==> src/rtl/serial_add_ctrl_if.sv <==
`default_nettype none
// ============================================================================
//  Module   : serial_add_ctrl_if
//  Brief    : Command/result bundle between a requester and serial_add_ctrl.
//  Revision : 1.0  initial release
// ============================================================================
interface serial_add_ctrl_if #(
    parameter int WIDTH = 16
);
    logic             start;
    logic             abort;
    logic             sub;
    logic [WIDTH-1:0] a;
    logic [WIDTH-1:0] b;
    logic             c_in;
    logic             busy;
    logic             done;
    logic [WIDTH-1:0] sum;
    logic             c_out;
    logic             ovf;

    modport master (
        output start, abort, sub, a, b, c_in,
        input  busy, done, sum, c_out, ovf
    );

    modport slave (
        input  start, abort, sub, a, b, c_in,
        output busy, done, sum, c_out, ovf
    );
endinterface
`default_nettype wire

==> src/rtl/serial_add_ctrl.sv <==
`default_nettype none
// ============================================================================
//  Module   : serial_add_ctrl
//  Brief    : Bit-serial add/subtract, one full-adder cell, LSB first.
//  Revision : 1.0  initial release
// ============================================================================
module serial_add_ctrl #(
    parameter int WIDTH = 16
) (
    input  wire logic        clk,
    input  wire logic        rst_n,
    serial_add_ctrl_if.slave bus
);

    localparam int                CNT_W      = (WIDTH > 2) ? $clog2(WIDTH) : 1;
    localparam logic [CNT_W-1:0]  C_LAST_BIT = CNT_W'(WIDTH - 1);

    localparam logic [1:0] S_IDLE = 2'd0;
    localparam logic [1:0] S_RUN  = 2'd1;
    localparam logic [1:0] S_DONE = 2'd2;

    logic [1:0]       r_state;
    logic [1:0]       w_state_nxt;

    logic [WIDTH-1:0] r_a_sh;
    logic [WIDTH-1:0] r_b_sh;
    logic             r_sub;
    logic             r_carry;
    logic [CNT_W-1:0] r_cnt;
    logic [WIDTH-1:0] r_res;
    logic [WIDTH-1:0] r_sum;
    logic             r_c_out;
    logic             r_ovf;

    logic             w_accept;
    logic             w_abort;
    logic             w_step;
    logic             w_last;
    logic             w_a_bit;
    logic             w_b_bit;
    logic             w_sum_bit;
    logic             w_carry_nxt;
    logic [WIDTH-1:0] w_res_nxt;
    logic             w_busy;
    logic             w_done;

    assign w_accept = ((r_state == S_IDLE) || (r_state == S_DONE)) && bus.start;
    assign w_abort  = (r_state == S_RUN) && bus.abort;
    assign w_step   = (r_state == S_RUN) && !bus.abort;
    assign w_last   = w_step && (r_cnt == C_LAST_BIT);

    // Single full-adder cell; subtraction is a + ~b + 1 with the +1 preloaded as carry.
    assign w_a_bit     = r_a_sh[0];
    assign w_b_bit     = r_b_sh[0] ^ r_sub;
    assign w_sum_bit   = w_a_bit ^ w_b_bit ^ r_carry;
    assign w_carry_nxt = (w_a_bit & w_b_bit) | (r_carry & (w_a_bit ^ w_b_bit));
    assign w_res_nxt   = {w_sum_bit, r_res[WIDTH-1:1]};

    always_ff @(posedge clk or negedge rst_n) begin
        if (!rst_n) begin
            r_state <= S_IDLE;
        end else begin
            r_state <= w_state_nxt;
        end
    end

    always_comb begin
        w_state_nxt = r_state;
        case (r_state)
            S_IDLE: begin
                if (bus.start) begin
                    w_state_nxt = S_RUN;
                end
            end
            S_RUN: begin
                if (w_abort) begin
                    w_state_nxt = S_IDLE;
                end else if (w_last) begin
                    w_state_nxt = S_DONE;
                end
            end
            S_DONE: begin
                w_state_nxt = bus.start ? S_RUN : S_IDLE;
            end
            default: begin
                w_state_nxt = S_IDLE;
            end
        endcase
    end

    always_comb begin
        w_busy = 1'b0;
        w_done = 1'b0;
        case (r_state)
            S_RUN:   w_busy = 1'b1;
            S_DONE:  w_done = 1'b1;
            default: begin
                w_busy = 1'b0;
                w_done = 1'b0;
            end
        endcase
    end

    // Published result only moves on the final bit step, so it holds through RUN and aborts.
    always_ff @(posedge clk or negedge rst_n) begin
        if (!rst_n) begin
            r_a_sh  <= '0;
            r_b_sh  <= '0;
            r_sub   <= 1'b0;
            r_carry <= 1'b0;
            r_cnt   <= '0;
            r_res   <= '0;
            r_sum   <= '0;
            r_c_out <= 1'b0;
            r_ovf   <= 1'b0;
        end else if (w_accept) begin
            r_a_sh  <= bus.a;
            r_b_sh  <= bus.b;
            r_sub   <= bus.sub;
            r_carry <= bus.sub ? 1'b1 : bus.c_in;
            r_cnt   <= '0;
            r_res   <= '0;
        end else if (w_step) begin
            r_a_sh  <= {1'b0, r_a_sh[WIDTH-1:1]};
            r_b_sh  <= {1'b0, r_b_sh[WIDTH-1:1]};
            r_carry <= w_carry_nxt;
            r_cnt   <= r_cnt + 1'b1;
            r_res   <= w_res_nxt;
            if (w_last) begin
                r_sum   <= w_res_nxt;
                r_c_out <= w_carry_nxt;
                r_ovf   <= r_carry ^ w_carry_nxt;
            end
        end
    end

    assign bus.busy  = w_busy;
    assign bus.done  = w_done;
    assign bus.sum   = r_sum;
    assign bus.c_out = r_c_out;
    assign bus.ovf   = r_ovf;

endmodule
`default_nettype wire

==> src/flat_wrapper.sv <==
// flat-port wrapper written by rule: the top's interface ports become plain ports
module serial_add_ctrl_flat 
#(
    parameter int WIDTH = 16
)
  (clk, rst_n, bus_start, bus_abort, bus_sub, bus_a, bus_b, bus_c_in, bus_busy, bus_done, bus_sum, bus_c_out, bus_ovf);
  serial_add_ctrl_if #(.WIDTH(WIDTH)) bus_i ();
  input  wire logic clk;
  input  wire logic rst_n;
  input wire logic [$bits(bus_i.start)-1:0] bus_start;
  input wire logic [$bits(bus_i.abort)-1:0] bus_abort;
  input wire logic [$bits(bus_i.sub)-1:0] bus_sub;
  input wire logic [$bits(bus_i.a)-1:0] bus_a;
  input wire logic [$bits(bus_i.b)-1:0] bus_b;
  input wire logic [$bits(bus_i.c_in)-1:0] bus_c_in;
  output wire logic [$bits(bus_i.busy)-1:0] bus_busy;
  output wire logic [$bits(bus_i.done)-1:0] bus_done;
  output wire logic [$bits(bus_i.sum)-1:0] bus_sum;
  output wire logic [$bits(bus_i.c_out)-1:0] bus_c_out;
  output wire logic [$bits(bus_i.ovf)-1:0] bus_ovf;
  assign bus_i.start = bus_start;
  assign bus_i.abort = bus_abort;
  assign bus_i.sub = bus_sub;
  assign bus_i.a = bus_a;
  assign bus_i.b = bus_b;
  assign bus_i.c_in = bus_c_in;
  assign bus_busy = bus_i.busy;
  assign bus_done = bus_i.done;
  assign bus_sum = bus_i.sum;
  assign bus_c_out = bus_i.c_out;
  assign bus_ovf = bus_i.ovf;
  serial_add_ctrl #(.WIDTH(WIDTH)) u_core (.clk(clk), .rst_n(rst_n), .bus(bus_i));
endmodule
==> config.mk <==
export PLATFORM = ihp-sg13g2
export DESIGN_NAME = serial_add_ctrl_flat
export DESIGN_NICKNAME = d
export VERILOG_FILES = /design/src/rtl/serial_add_ctrl_if.sv /design/src/rtl/serial_add_ctrl.sv /design/src/flat_wrapper.sv
export SDC_FILE = /design/constraint.sdc
export NUM_CORES = 1
export LEC_CHECK = 0
export ABC_AREA = 1
export ABC_CLOCK_PERIOD_IN_PS = 1600
export BUFFER_PORTS_ARGS = -buffer_cell sg13g2_buf_2
export CORE_MARGIN = 20
export CORE_UTILIZATION = 40
export DETAILED_ROUTE_END_ITERATION = 7
export HOLD_SLACK_MARGIN = 0.15
export SYNTH_ARGS = -nofsm -noshare
export SYNTH_HDL_FRONTEND = slang
export SYNTH_SLANG_ARGS = --single-unit
==> constraint.sdc <==
create_clock -name clk -period 1.6 [get_ports clk]
set_input_delay 0.32 -clock clk [delete_from_list [all_inputs] [get_ports clk]]
set_output_delay 0.32 -clock clk [all_outputs]
set_load 0.01 [all_outputs]
==> flow_summary.json <==
{
  "cell_count_after_placement": 416,
  "cts_setup_buffers": 0,
  "worst-endpoint-required_ps": 1810,
  "period_needed_ps": 1136,
  "wirelength_mm": 10.30,
  "hold_ws_ps": 175.1,
  "final_layout_size_suffix_gt1_share_pct": 26.70,
  "timing.critical_path.from": "u_core.r_cnt[0]",
  "synth-warning-count": 1,
  "cts_root_buffer": "sg13g2_buf_4",
  "grt_setup_unrepaired": "false",
  "power.share.sequential_pct": 62.4,
  "finish.net_count": 475,
  "r2r_end": "u_core.bus.sum[10]",
  "powerDensity_nw_per_um2": 672.8,
  "synth-seq-cells": 73,
  "std_cell_rows": 31,
  "chipWidth_um": 161.8,
  "cts_sinks": 73,
  "diodes": 0,
  "number_of_cells_on_the_worst_hold_path": 3,
  "critPathCapture": "u_core.bus.sum[10]",
  "grt.overflow.total": 0,
  "vias": 2475,
  "finalHoldViolations": 0,
  "htree_levels": 4,
  "r2r_cells": 8,
  "p_int_w": 0.003825,
  "worst_setup_sp_type": "flip-flop",
  "post_drt_via_cell_ratio": 5.600,
  "combinational_cell_fraction_of_total_power_pct": 11.3,
  "post_synth.cell_area_avg_um2": 17.72,
  "tritoncts_clock_tree": "done",
  "boundaryPins": 58,
  "netlist_area_um2": 5935,
  "setup_viol": 0,
  "clock_tree.buffer_depth": 2,
  "worst_ir_drop_vdd_mv": 11.04,
  "power.clock.fraction_pct": 26.4,
  "failed_checks": "fanout limit",
  "post-dp-hpwl_mm": 7.849,
  "num_tap_cells": 0,
  "drtAntennaViolNets": 0,
  "tightestPinTransition_ps": 225.2,
  "number_of_port_buffers": 57,
  "finClkSkew_ps": 2.281,
  "r2r_start": "u_core.r_cnt[0]",
  "timing.final.crit_share_pct": 71.01,
  "grt_max_degree": 17,
  "grt_pass1_wl_mm": 16.70,
  "cp-end-kind": "flip-flop",
  "routedWlPerCell_um": 23.30,
  "gp_congestion": 0.5130,
  "final-max-slew-violation-count": 0,
  "cp.arrival_ps": 1350,
  "ys_seq_area_share_pct": 60.27,
  "postSynthCellCount": 335,
  "die_height_um": 161.8,
  "worst_setup_hold_path_clk_slew_ps": 30,
  "hold_path.class": "primary input to flip-flop",
  "cts-buffers-inserted": 17,
  "grtUsageTotal_pct": 5.652,
  "grt_antenna_before_repair": 0,
  "initial_utilization_pct": 41.71,
  "post_layout_nonfiller_instances": 442,
  "number_of_max_fanout_violations_in_the_final_report": 1,
  "core_area_um2": 14230,
  "p_sw_share_pct": 18.99,
  "timing.fmax_mhz": 880.2,
  "timing.reg2reg.setup_slack_ps": 460,
  "grt_pass1_vias": 2647,
  "drtIter0Drc": 113,
  "number_of_distinct_standard_cells_referenced_by_the_synthesized_netlist": 23,
  "critical_path.max_fanout": 8,
  "status": "complete, but fails checks",
  "synth_fp_nets": 373,
  "timing.max_slew.rel_slack_pct": 91.02,
  "dr.pass1.iters": 4,
  "total_switching_power_w": 0.0008969,
  "timing.setup.tns_ps": 0,
  "synth_top_flop_cell": "sg13g2_dfrbpq_1",
  "critPathKind": "flip-flop to flip-flop",
  "post-route-drc-count": 0,
  "floorplan_die_area_um2": 26180,
  "syn_to_layout_area_delta_pct": 18.28,
  "power.static_leakage_nw": 486.9,
  "hold_sp": "bus_b[0]",
  "timing.max_cap.violations": 0,
  "clock_latency_ps": 330,
  "totalPowerFinal_w": 0.004723
}
[Yosys cell counts (5+ instances only)]
cell type,number,area [um2]
sg13g2_a21oi_2,11,159.7
sg13g2_buf_2,9,81.65
sg13g2_o21ai_1,50,453.6
sg13g2_a22oi_1,28,303.8
sg13g2_a21oi_1,12,108.9
sg13g2_inv_1,51,277.6
sg13g2_nor2_1,24,174.2
sg13g2_nand3_1,7,63.50
sg13g2_nand2_2,5,54.43
sg13g2_nand2_1,34,246.8
sg13g2_dfrbpq_1,73,3576
sg13g2_nor2_2,12,130.6
[through the flow]
step / util, % / area (um2) / worst slack, ps
after floorplan: - / 5935 / 629.7
after global placement: 46.08 / 6557 / 374.4
after detailed placement: 46.08 / 6557 / 367.4
after CTS: 49.22 / 7004 / 459.3
after global routing: 49.33 / 7020 / 333.4
final: 49.33 / 7020 / 463.9
[worst min path at each step]
stage / to / slack (ps)
after floorplan: u_core.r_res[10] / 270
after global placement: u_core.r_res[9] / 270
final: u_core.r_b_sh[0] / 180
after CTS: u_core.r_b_sh[15] / 160
after detailed placement: u_core.r_res[4] / 280
after global routing: u_core.r_b_sh[1] / 160
[routing by layer]
metal / vias up / GRT usage, % / share of wire, % / wire (um)
Metal5: - / 0 / 0 / 0
Metal1: 1364 / - / - / -
Metal3: 42 / 8.167 / 41 / 4221
Metal4: 0 / 0.1048 / 1.8 / 184
Metal2: 1069 / 15.21 / 57 / 5892
[cells in the final DEF, fill, tap and decap left out, drive strengths merged, types with 2 or more instances in the layout]
cell type    count
a21oi           23
a22oi           28
inv             62
dfrbpq          73
nor2            36
nand3            7
buf            117
o21ai           50
dlygate4sd3      2
nand2           39
[logic make-up after synthesis]
kind of cell	share of synthesized area, %
flip-flops	60.27
AND/OR/NAND/NOR	12.17
AO/OA/AOI/OAI	17.53
buffers and inverters	10.03
[power by group through the flow]
stage               Combinational [W]  Sequential [W]  Clock [W]
global route                 0.000611         0.00297    0.00134
global placement             0.000517         0.00296          0
finish                       0.000532         0.00295    0.00124
detailed placement           0.000533         0.00297          0
floorplan                    0.000355         0.00295          0
CTS                          0.000538         0.00295    0.00127
[critical path: stages, from the launching register on]
cell             delay [ps]
sg13g2_dfrbpq_1         220
sg13g2_nand2_2           70
sg13g2_inv_1             60
sg13g2_nand2_2           90
sg13g2_nor3_2           210
sg13g2_buf_8            150
sg13g2_buf_4            130
sg13g2_nor2_2            40
sg13g2_a21oi_2           50
[flip-flops by register name, indices dropped and copies added, names as in the netlist]
name              cells
u_core.bus.sum       16
u_core.r_a_sh        16
u_core.r_b_sh        16
u_core.r_res         15
u_core.r_cnt          4
u_core.r_state        2
u_core.bus.c_out      1
u_core.bus.ovf        1
u_core.r_carry        1
u_core.r_sub          1
[layout make-up]
cell class | count | area (um2)
clock buffers | 17 | 391.9
clock inverters | 7 | 38.10
fillers | 841 | 7210
inverters | 55 | 310.3
multi-input cells | 188 | 1764
flip-flops and latches | 73 | 3576
repair buffers | 102 | 939.9
[timing repair]
| item | 4_1_cts | 5_1_grt |
|---|---|---|
| endpoints found under the hold margin | 1 | 1 |
| hold buffers | 1 | 1 |
| resized for setup | 0 | 0 |
(Power assumes the default switching activity.)
